--- config.mk ---
export PLATFORM = asap7
export DESIGN_NAME = inject_ni_buf
export DESIGN_NICKNAME = d
export VERILOG_FILES = /design/src/rtl/inject_ni_buf.sv
export SDC_FILE = /design/constraint.sdc
export NUM_CORES = 1
export LEC_CHECK = 0
export ABC_CLOCK_PERIOD_IN_PS = 550
export BUFFER_PORTS_ARGS = -buffer_cell BUFx2_ASAP7_75t_R
export CAP_MARGIN = 10
export CORE_ASPECT_RATIO = 1.25
export CORE_MARGIN = 1
export CORE_UTILIZATION = 45
export CORNER = WC
export CTS_BUF_LIST = BUFx16f_ASAP7_75t_R
export DETAILED_ROUTE_END_ITERATION = 12
export GPL_ROUTABILITY_DRIVEN = 0
export GPL_TIMING_DRIVEN = 0
export PLACE_DENSITY = 0.63
export SYNTH_ARGS = -nofsm -noshare
export SYNTH_HDL_FRONTEND = slang
export SYNTH_SLANG_ARGS = --single-unit
--- constraint.sdc ---
# times in ps, capacitances in fF
create_clock -name clk -period 550 [get_ports clk]
set_clock_uncertainty 20 [all_clocks]
set_input_delay 110 -clock clk [delete_from_list [all_inputs] [get_ports clk]]
set_output_delay 110 -clock clk [all_outputs]
set_load 10 [all_outputs]
--- src/rtl/inject_ni_buf.sv ---
// Injection buffer between a stream generator and a router local port.
// Show-ahead FIFO with overflow drop counting and an IDLE/RUN/DRAIN/DONE run controller.
module inject_ni_buf #(
    parameter int DEPTH   = 8,
    parameter int IDLE_TO = 4
) (
    input  logic                     clk,
    input  logic                     rst,
    input  logic                     start,
    output logic                     gen_enable,
    input  logic [19:0]              in_data,
    input  logic                     in_valid,
    output logic [19:0]              flit_out,
    output logic                     flit_valid,
    input  logic                     flit_ready,
    output logic [1:0]               dest_cluster,
    output logic [1:0]               dest_local,
    output logic [$clog2(DEPTH):0]   occupancy,
    output logic [15:0]              sent_cnt,
    output logic [7:0]               drop_cnt,
    output logic                     done
);
    localparam int AW = $clog2(DEPTH);
    localparam int IW = $clog2(IDLE_TO + 1);
    localparam logic [AW:0] FULL     = (AW+1)'(DEPTH);
    localparam logic [AW:0] GEN_MAX  = (AW+1)'(DEPTH - 2);
    localparam logic [IW-1:0] IDLE_LAST = IW'(IDLE_TO - 1);

    typedef enum logic [1:0] {IDLE, RUN, DRAIN, DONE} state_t;

    logic [19:0]   mem_q [DEPTH];
    logic [AW-1:0] rd_ptr_q, wr_ptr_q;
    logic [AW:0]   occ_q;
    state_t        state_q;
    logic [IW-1:0] idle_q;
    logic [15:0]   sent_q;
    logic [7:0]    drop_q;
    logic          done_q;

    logic pop, push, drop;

    assign pop  = (occ_q != '0) && flit_ready;
    // A full FIFO still accepts a word when the head leaves in the same cycle.
    assign push = in_valid && ((occ_q != FULL) || pop);
    assign drop = in_valid && !push;

    // Enable drops one entry early so the generator's in-flight word always fits.
    assign gen_enable   = (state_q == RUN) && (occ_q <= GEN_MAX);
    assign flit_out     = mem_q[rd_ptr_q];
    assign flit_valid   = (occ_q != '0);
    assign dest_cluster = flit_out[3:2];
    assign dest_local   = flit_out[1:0];
    assign occupancy    = occ_q;
    assign sent_cnt     = sent_q;
    assign drop_cnt     = drop_q;
    assign done         = done_q;

    always_ff @(posedge clk) begin
        if (push && !rst) mem_q[wr_ptr_q] <= in_data;
    end

    always_ff @(posedge clk) begin
        if (rst) begin
            rd_ptr_q <= '0;
            wr_ptr_q <= '0;
            occ_q    <= '0;
            sent_q   <= '0;
            drop_q   <= '0;
        end else begin
            if (push) wr_ptr_q <= wr_ptr_q + AW'(1);
            if (pop) begin
                rd_ptr_q <= rd_ptr_q + AW'(1);
                sent_q   <= sent_q + 16'd1;
            end
            case ({push, pop})
                2'b10:   occ_q <= occ_q + (AW+1)'(1);
                2'b01:   occ_q <= occ_q - (AW+1)'(1);
                default: occ_q <= occ_q;
            endcase
            if (drop && drop_q != 8'hFF) drop_q <= drop_q + 8'd1;
        end
    end

    always_ff @(posedge clk) begin
        if (rst) begin
            state_q <= IDLE;
            idle_q  <= '0;
            done_q  <= 1'b0;
        end else begin
            case (state_q)
                IDLE: if (start) begin
                    state_q <= RUN;
                    idle_q  <= '0;
                end
                RUN: begin
                    // Stalled cycles (gen_enable low) leave the idle count untouched.
                    if (in_valid) idle_q <= '0;
                    else if (gen_enable) begin
                        idle_q <= idle_q + IW'(1);
                        if (idle_q == IDLE_LAST) state_q <= DRAIN;
                    end
                end
                DRAIN: if (occ_q == '0) begin
                    state_q <= DONE;
                    done_q  <= 1'b1;
                end
                default: begin
                    state_q <= DONE;
                    done_q  <= 1'b1;
                end
            endcase
        end
    end
endmodule

Word level (Yosys, flattened, before mapping)
Memory sizes are Yosys's and may differ from the RTL's. A register that Yosys moved wholly into a read port is not among the register bits.
Index checks and enable logic that the tools add are counted.
{"block": "op_classes", "n_addsub": 7, "n_eq_ne": 13, "bitwise": 1, "n_lt_le_gt_ge": 1, "n_mux": 17, "n_reduce_logical": 18}
{"operator": "$add A16 B1 Y16 const B", "count": 1}
{"operator": "$mux W3", "count": 5}
{"operator": "$mux W2", "count": 5}
{"operator": "$add A3 B1 Y3 const B", "count": 3}
{"operator": "$add A8 B1 Y8 const B", "count": 1}
{"operator": "$ne A2 B2 Y1 const B", "count": 4}
{"operator": "$ne A8 B8 Y1 const B", "count": 1}
{"operator": "$pmux W4 S2", "count": 1}
{"operator": "$logic_and A1 B1 Y1", "count": 6}
{"operator": "$pmux W2 S3", "count": 1}
{"operator": "$pmux W3 S2", "count": 1}
{"operator": "$reduce_and A5 Y1", "count": 1}
{"operator": "$add A4 B1 Y4 const B", "count": 1}
{"operator": "$eq A2 B1 Y1 const B", "count": 2}
{"operator": "$eq A2 B2 Y1 const B", "count": 2}
{"operator": "$le A4 B3 Y1 const B", "count": 1}
{"operator": "$logic_not A4 Y1", "count": 1}
{"operator": "$ne A4 B4 Y1 const B", "count": 1}
{"operator": "$reduce_bool A2 Y1", "count": 2}
{"operator": "$reduce_bool A4 Y1", "count": 1}
{"operator": "$sub A4 B1 Y4 const B", "count": 1}
{"operator": "$eq A3 B2 Y1 const B", "count": 1}
{"operator": "$mux W1", "count": 3}
{"operator": "$ne A3 B3 Y1 const B", "count": 1}
{"operator": "other kinds (9)", "count": 10}
{"block": "totals", "regBits": 40, "mem_bits_rw": 160, "elab_cells": 66, "in_bits": 25, "out_inout_bits": 55, "n_memories": 1}
{"name": "mem_q", "words": 8, "width": 20, "read_ports": 1, "rd_ports_with_merged_regs": 1, "wr": 1, "line": "31", "rtl": "logic [19:0] mem_q [DEPTH];"}

Logic depth before layout (Yosys ltp)
Gate-level depths: netlist (run 1).
{"block": "logic_depth", "ltp_word": 7, "depth_mapped": 8}

Worst setup path before layout (run 1)
Ideal clock, no wire load.
{"block": "synth_path", "path_kind": "reg2out", "start": "register (tool-made name)", "end": "output flit_out[0]", "arrival_time_ps": 421.9, "stages_incl_launch_ff": 8, "setup_slack_ps": -1.9, "required_ps": 420.0, "path_cell_list": "DFFHQNx1 > BUFx2 > BUFx2 > NAND2x1 > OA211x2 > AO21x1 > OA21x2 > BUFx2"}
{"element": "end, declared", "line": "13", "rtl": "output logic [19:0] flit_out,"}

==> report_table.html, run 1 <==
<table>
<tr><th>Metric</th><th>Value</th></tr>
<tr><th colspan="2">Final layout</th></tr>
<tr><td>Final core utilization</td><td>0.515</td></tr>
<tr><td>Synth-to-layout area growth</td><td>12.3%</td></tr>
<tr><td>Fill cell total of the finished layout</td><td>1,753</td></tr>
<tr><td>Layout net count</td><td>1,355</td></tr>
<tr><td>Diodes inserted</td><td>0</td></tr>
<tr><td>Share of layout cells above drive strength 1</td><td>0.359</td></tr>
<tr><th colspan="2">Floorplanning</th></tr>
<tr><td>Floorplan row count</td><td>74</td></tr>
<tr><td>Effective utilization at floorplan</td><td>0.459</td></tr>
<tr><td>Standard cell core area</td><td>323 sq um</td></tr>
<tr><td>Floorplan die height</td><td>22.3 um</td></tr>
<tr><td>I/O Pins</td><td>80</td></tr>
<tr><td>Floorplan die width</td><td>18.2 um</td></tr>
<tr><td>Full die area</td><td>406 sq um</td></tr>
<tr><th colspan="2">Timing</th></tr>
<tr><td>Final period demand of the worst path</td><td>620 ps</td></tr>
<tr><td>Headroom to the max-slew limit</td><td>0.600</td></tr>
<tr><td>Final Max Tran Viols</td><td>0</td></tr>
<tr><td>Slew at the pin closest to its max-slew limit</td><td>128 ps</td></tr>
<tr><td>Final setup violation count</td><td>24</td></tr>
<tr><td>Worst hold margin</td><td>46.1 ps</td></tr>
<tr><td>Final hold vios</td><td>0</td></tr>
<tr><td>Maximum clock frequency</td><td>1610 MHz</td></tr>
<tr><td>Crit share post-route</td><td>1.13</td></tr>
<tr><td>Final WS setup</td><td>-69.7 ps</td></tr>
<tr><td>Setup TNS</td><td>-1350 ps</td></tr>
<tr><td>RSZ-0062 raised after global routing</td><td>true</td></tr>
<tr><th colspan="2">Global route</th></tr>
<tr><td>Global-route wire length before repair</td><td>5150 um</td></tr>
<tr><td>Pin count of the biggest net entering global routing</td><td>24</td></tr>
<tr><td>Overall overflow remaining after global route</td><td>0</td></tr>
<tr><td>Vias in the first global route</td><td>9,852</td></tr>
<tr><td>Overall routing resource usage</td><td>0.0992</td></tr>
<tr><th colspan="2">Worst setup path</th></tr>
<tr><td>Longest individual stage delay on the worst path</td><td>109 ps</td></tr>
<tr><td>Type of the setup path with the least slack</td><td>register to primary output</td></tr>
<tr><td>CP Capture Type</td><td>primary output</td></tr>
<tr><td>Critical Path RT</td><td>420 ps</td></tr>
<tr><td>Critical path fanouts, max</td><td>5</td></tr>
<tr><td>Cell-by-cell listing of the critical path</td><td>BUFx3 -&gt; INVx4 -&gt; BUFx6f -&gt; OA211x2 -&gt; OR3x1 -&gt; OA21x2 -&gt; BUFx3 -&gt; BUFx6f</td></tr>
<tr><td>CP max stage cell</td><td>DFFHQNx1_ASAP7_75t_R</td></tr>
<tr><td>Data arrival time at the worst-slack endpoint</td><td>490 ps</td></tr>
<tr><td>Startpoint type of the worst setup path</td><td>register</td></tr>
<tr><th colspan="2">Power</th></tr>
<tr><td>IR Drop Worst-Case VDD</td><td>0.00491 V</td></tr>
<tr><td>Combinational power share</td><td>0.294</td></tr>
<tr><td>Pwr Density</td><td>5870 mW/mm^2</td></tr>
<tr><td>Switching power</td><td>0.000291 W</td></tr>
<tr><td>Power share of the clock group</td><td>0.258</td></tr>
<tr><td>Total power consumption of the routed design</td><td>0.000975 W</td></tr>
<tr><td>Internal power</td><td>0.000682 W</td></tr>
<tr><td>Switching Fraction</td><td>0.298</td></tr>
<tr><td>Relative contribution of sequential cells to total power</td><td>0.448</td></tr>
<tr><td>Static Leakage</td><td>2340 nW</td></tr>
<tr><th colspan="2">Placed design</th></tr>
<tr><td>Final HPWL DP</td><td>2450 um</td></tr>
<tr><td>Number of I/O port buffers</td><td>79</td></tr>
<tr><td>Worst setup slack before clock tree synthesis</td><td>-34.1 ps</td></tr>
<tr><th colspan="2">Yosys</th></tr>
<tr><td>Register bit count reported by yosys</td><td>203</td></tr>
<tr><td>Count of cell types in the netlist</td><td>38</td></tr>
<tr><td>Share of synthesized area occupied by flip-flops and latches</td><td>0.400</td></tr>
<tr><td>Cell area after technology mapping</td><td>148 sq um</td></tr>
<tr><td>Post-Syn Instances</td><td>1,229</td></tr>
<tr><td>Syn avg cell area</td><td>0.120 sq um</td></tr>
<tr><td>YS warnings</td><td>1</td></tr>
<tr><td>Synthesized netlist net count</td><td>1,254</td></tr>
<tr><th colspan="2">Route</th></tr>
<tr><td>Average wire per cell in the routed design</td><td>2.29 um</td></tr>
<tr><td>Number of detailed-routing iterations run before antenna repair</td><td>4</td></tr>
<tr><td>DR iter-0 viols</td><td>335</td></tr>
<tr><td>Post-route DRC violation count</td><td>0</td></tr>
<tr><td>Post-route ant nets</td><td>0</td></tr>
<tr><td>Wirelength, routed</td><td>3390 um</td></tr>
<tr><td>Detailed-routed wire length on M3</td><td>1790 um</td></tr>
<tr><td>Routed length on M4</td><td>250 um</td></tr>
<tr><td>M2 Routed Length</td><td>1300 um</td></tr>
<tr><td>Drt via density</td><td>7.15</td></tr>
<tr><td>Top sig layer</td><td>M5</td></tr>
<tr><td>Vias after detailed routing</td><td>10.6k</td></tr>
<tr><th colspan="2">CTS</th></tr>
<tr><td>Buffer cell driving the clock tree root</td><td>BUFx16f_ASAP7_75t_R</td></tr>
<tr><td>CTS tree</td><td>done</td></tr>
<tr><td>Number of buffers inserted during clock tree synthesis</td><td>13</td></tr>
<tr><td>Clock-pin slew on the worst setup and hold paths</td><td>25 ps</td></tr>
<tr><td>Sink Count</td><td>203</td></tr>
<tr><td>Worst skew pair latency</td><td>91 ps</td></tr>
<tr><td>Clock tree buffer depth</td><td>3</td></tr>
<tr><td>H-tree levels</td><td>1</td></tr>
<tr><th colspan="2">Job</th></tr>
<tr><td>Max Cap Violations</td><td>0</td></tr>
<tr><th colspan="2">Run status</th></tr>
<tr><td>Violated checks</td><td>negative setup slack</td></tr>
<tr><td>Result of the run</td><td>finished, violations left</td></tr>
<tr><th colspan="2">Min path</th></tr>
<tr><td>Class of the most critical hold timing path</td><td>primary input to register</td></tr>
</table>
[registers in the layout, indices dropped and copies added, names as in the netlist, named ones only]
register,cells
done,1
drop_cnt,8
idle_q,3
mem_q,160
occupancy,4
rd_ptr_q,3
sent_cnt,16
state_q,2
wr_ptr_q,3
[worst max-delay path, delay by kind of cell (launching register included)]
family,cells,cell delay (ps)
buf+inv,5,150
flops,1,109
compound gates,2,86
simple gates,1,51
[cell usage in the layout (no fill, tap or decap), types with 9 or more instances in the layout]
cell type and count:
INVx1_ASAP7_75t_R 207, DFFHQNx1_ASAP7_75t_R 203, AND3x1_ASAP7_75t_R 178, AO21x2_ASAP7_75t_R 130
BUFx2_ASAP7_75t_R 106, AO21x1_ASAP7_75t_R 83, NAND2x1_ASAP7_75t_R 69, OA211x2_ASAP7_75t_R 69
BUFx6f_ASAP7_75t_R 46, OA21x2_ASAP7_75t_R 39, OR3x1_ASAP7_75t_R 35, NOR2x1_ASAP7_75t_R 32
BUFx3_ASAP7_75t_R 30, BUFx16f_ASAP7_75t_R 13, OR4x1_ASAP7_75t_R 12, AND2x2_ASAP7_75t_R 9
[area by class of cell]
cell class	instances	area, sq um	share of cell area
clock buffer	13	4.17	0.0251
buffer	104	10.7	0.0642
multi-input combinational	716	70.2	0.423
sequential	203	59.2	0.356
clock inverter	8	0.437	0.00263
timing repair buffer	86	8.06	0.0485
tap	148	4.32	0.0260
inverter	206	9.07	0.0546
[cell families after synthesis]
logic type / synth area share
xor+xnor: 0.00335
flops: 0.400
buf+inv: 0.126
compound gates: 0.238
simple gates: 0.233
[power by group through the flow]
stage	registers (W)	logic (W)	clock network [W]
floorplan	0.000446	0.000216	0
global placement	0.000448	0.000260	0
detailed placement	0.000448	0.000260	0
CTS	0.000437	0.000285	0.000253
global route	0.000439	0.000297	0.000264
finish	0.000437	0.000287	0.000252
[through the flow]
stage | instance area [sq um] | std cells
CTS | 166 | 1485
floorplan | 148 | 1229
global route | 166 | 1484
detailed placement | 158 | 1456
global placement | 158 | 1456
finish | 166 | 1484
[cells in the mapped netlist (all sizes together)]
master,instances,area share
OA211,69,0.054
XNOR2,2,0.0023
AND3,180,0.11
AND4,8,0.0055
DFFHQN,203,0.40
AND2,9,0.0053
NAND2,74,0.045
OAI21,2,0.0016
AOI21,7,0.0055
INV,206,0.061
AO221,1,0.00099
NOR3,3,0.0041
NAND3,3,0.0041
OA21,39,0.027
AOI211,1,0.0012
OR2,7,0.0045
OR3,35,0.021
OR5,4,0.0032
OA31,5,0.0074
OR4,12,0.0083
AND5,8,0.0063
NOR2,32,0.019
XOR2,1,0.0011
AO21,213,0.14
OAI22,1,0.00099
BUF,104,0.065
[path summary, 6_finish.rpt]
path / from / end / depth (start not counted) / slack (ps)
worst max-delay path: register / flit_out[3] / 8 / -70
worst min-delay path: rst / idle_q[2]$_SDFFE_PP0P_ / 3 / 46
worst max register to register: occupancy[3]$_SDFFE_PP0P_ / mem_q[7][3]$_DFFE_PP_ / 7 / 118
worst min register to register: drop_cnt[7]$_SDFFE_PP0P_ / drop_cnt[7]$_SDFFE_PP0P_ / 1 / 63
[layer usage]
metal  GRT usage  vias to the layer above
M3         0.222                      458
M6             0                        0
M2         0.219                     5818
M7             0                        -
M1             -                     4293
M4        0.0229                       48
M5        0.0134                        0
[timing repair]
action,4_1_cts,5_1_grt
resized for setup,102,8
pin swaps,7,2
hold buffers,0,0
cloned,3,0
setup buffers,5,0
setup endpoints to repair,24,24
Power figures use the tool's default switching activity.
==> run 2, diff against run 1 <==
--- a/config.mk
+++ b/config.mk
@@ -8,6 +8,8 @@
 export ABC_CLOCK_PERIOD_IN_PS = 550
 export BUFFER_PORTS_ARGS = -buffer_cell BUFx2_ASAP7_75t_R
 export CAP_MARGIN = 10
+export CELL_PAD_IN_SITES_DETAIL_PLACEMENT = 1
+export CELL_PAD_IN_SITES_GLOBAL_PLACEMENT = 1
 export CORE_ASPECT_RATIO = 1.25
 export CORE_MARGIN = 1
 export CORE_UTILIZATION = 45
@@ -16,7 +18,7 @@
 export DETAILED_ROUTE_END_ITERATION = 12
 export GPL_ROUTABILITY_DRIVEN = 0
 export GPL_TIMING_DRIVEN = 0
-export PLACE_DENSITY = 0.63
+export PLACE_DENSITY = 0.77
 export SYNTH_ARGS = -nofsm -noshare
 export SYNTH_HDL_FRONTEND = slang
 export SYNTH_SLANG_ARGS = --single-unit
==> report_table.html, run 2 (synthesis gave the netlist of run 1 again) <==
<table>
<tr><th>Metric</th><th>Value</th></tr>
<tr><th colspan="2">CTS</th></tr>
<tr><td>Sink Count</td><td>203</td></tr>
<tr><td>Total of hold buffers inserted after clock tree synthesis</td><td>0</td></tr>
<tr><td>CTS tree</td><td>done</td></tr>
<tr><td>Worst skew pair latency</td><td>92 ps</td></tr>
<tr><td>Clock-pin slew on the worst setup and hold paths</td><td>23 ps</td></tr>
<tr><td>Buffer cell driving the clock tree root</td><td>BUFx16f_ASAP7_75t_R</td></tr>
<tr><td>H-tree levels</td><td>1</td></tr>
<tr><td>Number of buffers inserted during clock tree synthesis</td><td>13</td></tr>
<tr><td>Clock tree buffer depth</td><td>3</td></tr>
<tr><th colspan="2">Worst setup path</th></tr>
<tr><td>Type of the setup path with the least slack</td><td>register to primary output</td></tr>
<tr><td>Startpoint type of the worst setup path</td><td>register</td></tr>
<tr><td>Data arrival time at the worst-slack endpoint</td><td>498 ps</td></tr>
<tr><td>CP Capture Type</td><td>primary output</td></tr>
<tr><td>Critical path fanouts, max</td><td>10</td></tr>
<tr><td>Critical Path RT</td><td>420 ps</td></tr>
<tr><td>FF-to-FF Start</td><td>occupancy[3]$_SDFFE_PP0P_</td></tr>
<tr><th colspan="2">Power</th></tr>
<tr><td>Static Leakage</td><td>2310 nW</td></tr>
<tr><td>IR Drop Worst-Case VDD</td><td>0.00419 V</td></tr>
<tr><td>Total power consumption of the routed design</td><td>0.000968 W</td></tr>
<tr><td>Power share of the clock group</td><td>0.261</td></tr>
<tr><td>Switching Fraction</td><td>0.302</td></tr>
<tr><td>Switching power</td><td>0.000292 W</td></tr>
<tr><td>Pwr Density</td><td>5870 mW/mm^2</td></tr>
<tr><td>Relative contribution of sequential cells to total power</td><td>0.451</td></tr>
<tr><td>Internal power</td><td>0.000674 W</td></tr>
<tr><td>Combinational power share</td><td>0.288</td></tr>
<tr><th colspan="2">Run status</th></tr>
<tr><td>Result of the run</td><td>finished, violations left</td></tr>
<tr><td>Violated checks</td><td>negative setup slack</td></tr>
<tr><th colspan="2">Route</th></tr>
<tr><td>DR iter-0 viols</td><td>257</td></tr>
<tr><td>Average wire per cell in the routed design</td><td>2.43 um</td></tr>
<tr><td>Post-route ant nets</td><td>0</td></tr>
<tr><td>Number of detailed-routing iterations run before antenna repair</td><td>6</td></tr>
<tr><td>Drt via density</td><td>7.21</td></tr>
<tr><td>Vias after detailed routing</td><td>10.7k</td></tr>
<tr><td>Wirelength, routed</td><td>3600 um</td></tr>
<tr><td>Post-route DRC violation count</td><td>0</td></tr>
<tr><th colspan="2">Timing</th></tr>
<tr><td>Final period demand of the worst path</td><td>628 ps</td></tr>
<tr><td>Final setup violation count</td><td>24</td></tr>
<tr><td>Crit share post-route</td><td>1.14</td></tr>
<tr><td>Maximum clock frequency</td><td>1590 MHz</td></tr>
<tr><td>Final Max Tran Viols</td><td>0</td></tr>
<tr><td>Headroom to the max-slew limit</td><td>0.567</td></tr>
<tr><td>Final WS setup</td><td>-77.7 ps</td></tr>
<tr><td>Slew at the pin closest to its max-slew limit</td><td>139 ps</td></tr>
<tr><td>Final hold vios</td><td>0</td></tr>
<tr><td>Setup TNS</td><td>-1483 ps</td></tr>
<tr><td>RSZ-0062 raised after global routing</td><td>true</td></tr>
<tr><th colspan="2">Final layout</th></tr>
<tr><td>Commonest cells after routing, fill and taps aside</td><td>205 x INVx1_ASAP7_75t_R, 203 x DFFHQNx1_ASAP7_75t_R, 178 x AND3x1_ASAP7_75t_R</td></tr>
<tr><td>Share of layout cells above drive strength 1</td><td>0.358</td></tr>
<tr><td>Most common library cell in the layout ignoring fill and taps</td><td>INVx1_ASAP7_75t_R</td></tr>
<tr><td>Fill cell total of the finished layout</td><td>2,254</td></tr>
<tr><td>Most flops, register</td><td>mem_q</td></tr>
<tr><td>Synth-to-layout area growth</td><td>11.5%</td></tr>
<tr><td>Layout net count</td><td>1,353</td></tr>
<tr><td>Max reg flops</td><td>160</td></tr>
<tr><td>Diodes inserted</td><td>0</td></tr>
<tr><th colspan="2">Placed design</th></tr>
<tr><td>Number of I/O port buffers</td><td>79</td></tr>
<tr><td>Final HPWL DP</td><td>2630 um</td></tr>
<tr><th colspan="2">Floorplanning</th></tr>
<tr><td>Full die area</td><td>406 sq um</td></tr>
<tr><td>Floorplan row count</td><td>74</td></tr>
<tr><td>Standard cell core area</td><td>323 sq um</td></tr>
<tr><td>Floorplan die width</td><td>18.2 um</td></tr>
<tr><td>Effective utilization at floorplan</td><td>0.459</td></tr>
<tr><td>Floorplan die height</td><td>22.3 um</td></tr>
<tr><td>I/O Pins</td><td>80</td></tr>
<tr><th colspan="2">Global route</th></tr>
<tr><td>Pin count of the biggest net entering global routing</td><td>23</td></tr>
<tr><td>Overall routing resource usage</td><td>0.106</td></tr>
<tr><td>Overall overflow remaining after global route</td><td>0</td></tr>
<tr><td>Global-route wire length before repair</td><td>5490 um</td></tr>
<tr><td>Vias in the first global route</td><td>10.4k</td></tr>
<tr><th colspan="2">Job</th></tr>
<tr><td>Max Cap Violations</td><td>0</td></tr>
<tr><th colspan="2">Min path</th></tr>
<tr><td>Hold Startpoint</td><td>rst</td></tr>
<tr><td>Class of the most critical hold timing path</td><td>primary input to register</td></tr>
</table>
-- run 2: cell count changes in the layout (fill, tap and decap cells not counted), moves of 2 or more --
cell	previous run	this run
BUFx6f_ASAP7_75t_R	46	28
BUFx3_ASAP7_75t_R	30	42
BUFx4f_ASAP7_75t_R	3	10
BUFx2_ASAP7_75t_R	106	103
INVx1_ASAP7_75t_R	207	205
-- run 2: metal layers --
| metal | share of wire | wire length (um) | global-route usage |
|---|---|---|---|
| M2 | 0.37 | 1340 | 0.227 |
| M3 | 0.55 | 1980 | 0.248 |
| M4 | 0.062 | 222 | 0.0204 |
| M5 | 0.015 | 54 | 0.0128 |
| M6 | 0 | 0 | 0 |
| M7 | 0 | 0 | 0 |
-- run 2: layout make-up --
class / instances / area (sq um) / area share
Buffer: 104 / 10.7 / 0.0650
Multi-Input combinational cell: 716 / 70.1 / 0.425
Sequential cell: 203 / 59.2 / 0.359
Clock inverter: 6 / 0.379 / 0.00230
Timing Repair Buffer: 84 / 7.03 / 0.0426
Tap cell: 148 / 4.32 / 0.0262
Clock buffer: 13 / 4.17 / 0.0253
Inverter: 206 / 9.05 / 0.0549
-- run 2: worst paths after layout --
kind                                    to  slack (ps)  cells after the start
setup / recovery               flit_out[3]         -78                      8
hold / removal      idle_q[2]$_SDFFE_PP0P_          47                      3
setup reg to reg     mem_q[7][2]$_DFFE_PP_         116                      7
hold reg to reg   drop_cnt[7]$_SDFFE_PP0P_          63                      1
-- run 2: per-stage QoR --
stage           util  setup slack [ps]  hold WS (ps)  cells  cell area (sq um)
3_5_place_dp   0.490             -43.3          63.8   1456                158
3_3_place_gp   0.490             -35.2          63.2   1456                158
5_1_grt        0.511             -83.7          48.1   1480                165
4_1_cts        0.511             -73.7          45.3   1480                165
6_report       0.511             -77.7          46.7   1480                165
2_1_floorplan      -              7.73          60.3   1229                148
-- run 2: repair_timing --
action,CTS,global route
setup endpoints to repair,24,24
resized for setup,76,6
setup buffers,3,0
gates cloned,2,0
-- run 2: critical path, stage by stage (launching register included) --
cell and delay, ps:
DFFHQNx1_ASAP7_75t_R 96, BUFx6f_ASAP7_75t_R 44, BUFx6f_ASAP7_75t_R 39, NAND2x1_ASAP7_75t_R 15
OA211x2_ASAP7_75t_R 57, OR3x1_ASAP7_75t_R 53, OA21x2_ASAP7_75t_R 33, BUFx3_ASAP7_75t_R 29
BUFx6f_ASAP7_75t_R 33
-- run 2: power by group through the flow --
stage	clock, W	combinational (W)	sequential (W)
2_1_floorplan	0	0.000216	0.000446
4_1_cts	0.000254	0.000278	0.000438
3_3_place_gp	0	0.000260	0.000448
5_1_grt	0.000264	0.000290	0.000439
3_5_place_dp	0	0.000262	0.000449
6_report	0.000253	0.000279	0.000437
==> run 3, diff against run 2 <==
--- a/config.mk
+++ b/config.mk
@@ -11,7 +11,7 @@
 export CELL_PAD_IN_SITES_DETAIL_PLACEMENT = 1
 export CELL_PAD_IN_SITES_GLOBAL_PLACEMENT = 1
 export CORE_ASPECT_RATIO = 1.25
-export CORE_MARGIN = 1
+export CORE_MARGIN = 0.75
 export CORE_UTILIZATION = 45
 export CORNER = WC
 export CTS_BUF_LIST = BUFx16f_ASAP7_75t_R
==> report_table.html, run 3 (synthesis gave the netlist of run 1 again) <==
<table>
<tr><th>Metric</th><th>Value</th></tr>
<tr><th colspan="2">Timing</th></tr>
<tr><td>Headroom to the max-slew limit</td><td>0.571</td></tr>
<tr><td>Crit share post-route</td><td>1.14</td></tr>
<tr><td>RSZ-0062 raised after global routing</td><td>true</td></tr>
<tr><td>Final Max Tran Viols</td><td>0</td></tr>
<tr><td>Final WS setup</td><td>-77.5 ps</td></tr>
<tr><td>Final setup violation count</td><td>24</td></tr>
<tr><td>Maximum clock frequency</td><td>1590 MHz</td></tr>
<tr><td>Final period demand of the worst path</td><td>627 ps</td></tr>
<tr><td>Slew at the pin closest to its max-slew limit</td><td>137 ps</td></tr>
<tr><td>Final hold vios</td><td>0</td></tr>
<tr><td>Worst hold margin</td><td>42.7 ps</td></tr>
<tr><th colspan="2">CTS</th></tr>
<tr><td>Worst skew pair latency</td><td>93 ps</td></tr>
<tr><td>Total of hold buffers inserted after clock tree synthesis</td><td>0</td></tr>
<tr><td>Clock tree buffer depth</td><td>3</td></tr>
<tr><td>Sink Count</td><td>203</td></tr>
<tr><td>Buffer cell driving the clock tree root</td><td>BUFx16f_ASAP7_75t_R</td></tr>
<tr><td>CTS tree</td><td>done</td></tr>
<tr><td>Clock-pin slew on the worst setup and hold paths</td><td>25 ps</td></tr>
<tr><td>H-tree levels</td><td>1</td></tr>
<tr><td>Number of buffers inserted during clock tree synthesis</td><td>14</td></tr>
<tr><th colspan="2">Worst setup path</th></tr>
<tr><td>Critical Path RT</td><td>420 ps</td></tr>
<tr><td>FF-to-FF Start</td><td>occupancy[3]$_SDFFE_PP0P_</td></tr>
<tr><td>FF-to-FF path depth</td><td>6</td></tr>
<tr><td>Capture instance of the worst register-to-register path</td><td>mem_q[4][8]$_DFFE_PP_</td></tr>
<tr><td>Critical path fanouts, max</td><td>6</td></tr>
<tr><td>Data arrival time at the worst-slack endpoint</td><td>498 ps</td></tr>
<tr><td>Type of the setup path with the least slack</td><td>register to primary output</td></tr>
<tr><td>Register-to-register setup slack</td><td>112 ps</td></tr>
<tr><td>Startpoint type of the worst setup path</td><td>register</td></tr>
<tr><td>CP Capture Type</td><td>primary output</td></tr>
<tr><th colspan="2">Final layout</th></tr>
<tr><td>Synth-to-layout area growth</td><td>12.3%</td></tr>
<tr><td>Commonest cells after routing, fill and taps aside</td><td>208 x INVx1_ASAP7_75t_R, 203 x DFFHQNx1_ASAP7_75t_R, 178 x AND3x1_ASAP7_75t_R</td></tr>
<tr><td>Max reg flops</td><td>160</td></tr>
<tr><td>Final std cells w/o fill</td><td>1,483</td></tr>
<tr><td>Most flops, register</td><td>mem_q</td></tr>
<tr><td>Final core utilization</td><td>0.513</td></tr>
<tr><td>Fill cell total of the finished layout</td><td>2,299</td></tr>
<tr><td>Final design instance area without fill</td><td>166 sq um</td></tr>
<tr><td>Diodes inserted</td><td>0</td></tr>
<tr><td>Share of layout cells above drive strength 1</td><td>0.357</td></tr>
<tr><td>Layout net count</td><td>1,354</td></tr>
<tr><td>Most common library cell in the layout ignoring fill and taps</td><td>INVx1_ASAP7_75t_R</td></tr>
<tr><th colspan="2">Floorplanning</th></tr>
<tr><td>Standard cell core area</td><td>324 sq um</td></tr>
<tr><td>Floorplan die width</td><td>17.7 um</td></tr>
<tr><td>Full die area</td><td>386 sq um</td></tr>
<tr><td>Floorplan die height</td><td>21.8 um</td></tr>
<tr><td>Effective utilization at floorplan</td><td>0.457</td></tr>
<tr><td>Floorplan row count</td><td>74</td></tr>
<tr><td>I/O Pins</td><td>80</td></tr>
<tr><th colspan="2">Global route</th></tr>
<tr><td>Overall routing resource usage</td><td>0.110</td></tr>
<tr><td>Global routing M3 resource utilization</td><td>0.262</td></tr>
<tr><td>Pin count of the biggest net entering global routing</td><td>22</td></tr>
<tr><td>Overall overflow remaining after global route</td><td>0</td></tr>
<tr><td>M2 usage in global routing</td><td>0.234</td></tr>
<tr><td>Vias in the first global route</td><td>10.5k</td></tr>
<tr><td>Peak-usage layer in the global routing report</td><td>M3</td></tr>
<tr><td>Global-route wire length before repair</td><td>5480 um</td></tr>
<tr><td>M4 usage</td><td>0.0148</td></tr>
<tr><th colspan="2">Min path</th></tr>
<tr><td>Hold Startpoint</td><td>rst</td></tr>
<tr><td>Min-Delay Path Depth</td><td>3</td></tr>
<tr><td>Class of the most critical hold timing path</td><td>primary input to register</td></tr>
<tr><td>Worst min-delay path endpoint</td><td>idle_q[2]$_SDFFE_PP0P_</td></tr>
<tr><th colspan="2">Route</th></tr>
<tr><td>DR iter-0 viols</td><td>247</td></tr>
<tr><td>Post-route DRC violation count</td><td>0</td></tr>
<tr><td>Number of detailed-routing iterations run before antenna repair</td><td>4</td></tr>
<tr><td>Vias after detailed routing</td><td>10.7k</td></tr>
<tr><td>Average wire per cell in the routed design</td><td>2.42 um</td></tr>
<tr><td>Drt via density</td><td>7.24</td></tr>
<tr><td>Wirelength, routed</td><td>3590 um</td></tr>
<tr><td>Post-route ant nets</td><td>0</td></tr>
<tr><th colspan="2">Run status</th></tr>
<tr><td>Violated checks</td><td>negative setup slack</td></tr>
<tr><td>Result of the run</td><td>finished, violations left</td></tr>
<tr><th colspan="2">Placed design</th></tr>
<tr><td>Number of placed cells counting well taps</td><td>1,456</td></tr>
<tr><td>Number of I/O port buffers</td><td>79</td></tr>
<tr><td>Total placed instance area</td><td>158 sq um</td></tr>
<tr><td>Final HPWL DP</td><td>2610 um</td></tr>
<tr><th colspan="2">Power</th></tr>
<tr><td>IR Drop Worst-Case VDD</td><td>0.00339 V</td></tr>
<tr><td>Pwr Density</td><td>6000 mW/mm^2</td></tr>
<tr><td>Total power consumption of the routed design</td><td>0.000996 W</td></tr>
<tr><td>Static Leakage</td><td>2330 nW</td></tr>
<tr><th colspan="2">Job</th></tr>
<tr><td>Max Cap Violations</td><td>0</td></tr>
</table>
==> run 3: per-layer routing <==
layer	vias to the layer above	part of all wire	wire length, um
M5	0	0.015	55
M1	4290	-	-
M7	-	0	0
M6	0	0	0
M3	358	0.55	1990
M4	48	0.053	192
M2	6043	0.38	1360
==> run 3: worst max-delay path by stage <==
stage,from,endpoint,slack [ps],depth (start not counted)
detailed placement,register,flit_out[0],-37,8
CTS,register,flit_out[18],-74,7
finish,register,flit_out[5],-77,7
global placement,register,flit_out[0],-32,8
floorplan,register,flit_out[0],8,7
global route,register,flit_out[2],-86,8
==> run 3: where the power goes <==
part / switching [W] / internal (W) / total, W
clock: 0.000128 / 0.000151 / 0.000279
combinational: 0.000150 / 0.000129 / 0.000280
sequential: 0.0000202 / 0.000417 / 0.000437
total: 0.000298 / 0.000696 / 0.000996
==> run 3: critical path: stages, from the launching register on <==
cell	delay, ps
DFFHQNx1_ASAP7_75t_R	111
BUFx6f_ASAP7_75t_R	51
BUFx4_ASAP7_75t_R	50
NAND2x1_ASAP7_75t_R	15
OA211x2_ASAP7_75t_R	52
AO21x1_ASAP7_75t_R	39
OA21x2_ASAP7_75t_R	40
BUFx4f_ASAP7_75t_R	40
==> run 3: what timing repair did <==
| item | 4_1_cts | 5_1_grt |
|---|---|---|
| resized for setup | 81 | 3 |
| setup endpoints to repair | 24 | 24 |
| setup buffers | 3 | 0 |
| gates cloned | 2 | 0 |
==> run 3: final cells by class <==
type	count	area [sq um]	share of cell area
Inverter	206	9.03	0.0543
Clock inverter	7	0.685	0.00412
Clock buffer	15	4.81	0.0290
Sequential cell	203	59.2	0.356
Multi-Input combinational cell	716	70.1	0.422
Timing Repair Buffer	84	7.38	0.0444
Buffer	104	10.6	0.0638
Tap cell	148	4.32	0.0260
==> run 3: per-stage QoR <==
step,TNS (ps),setup WS [ps]
2_1_floorplan,0,7.73
3_5_place_dp,-355,-36.8
6_report,-1666,-77.5
5_1_grt,-1886,-86.1
3_3_place_gp,-277,-32.0
4_1_cts,-1639,-74.4
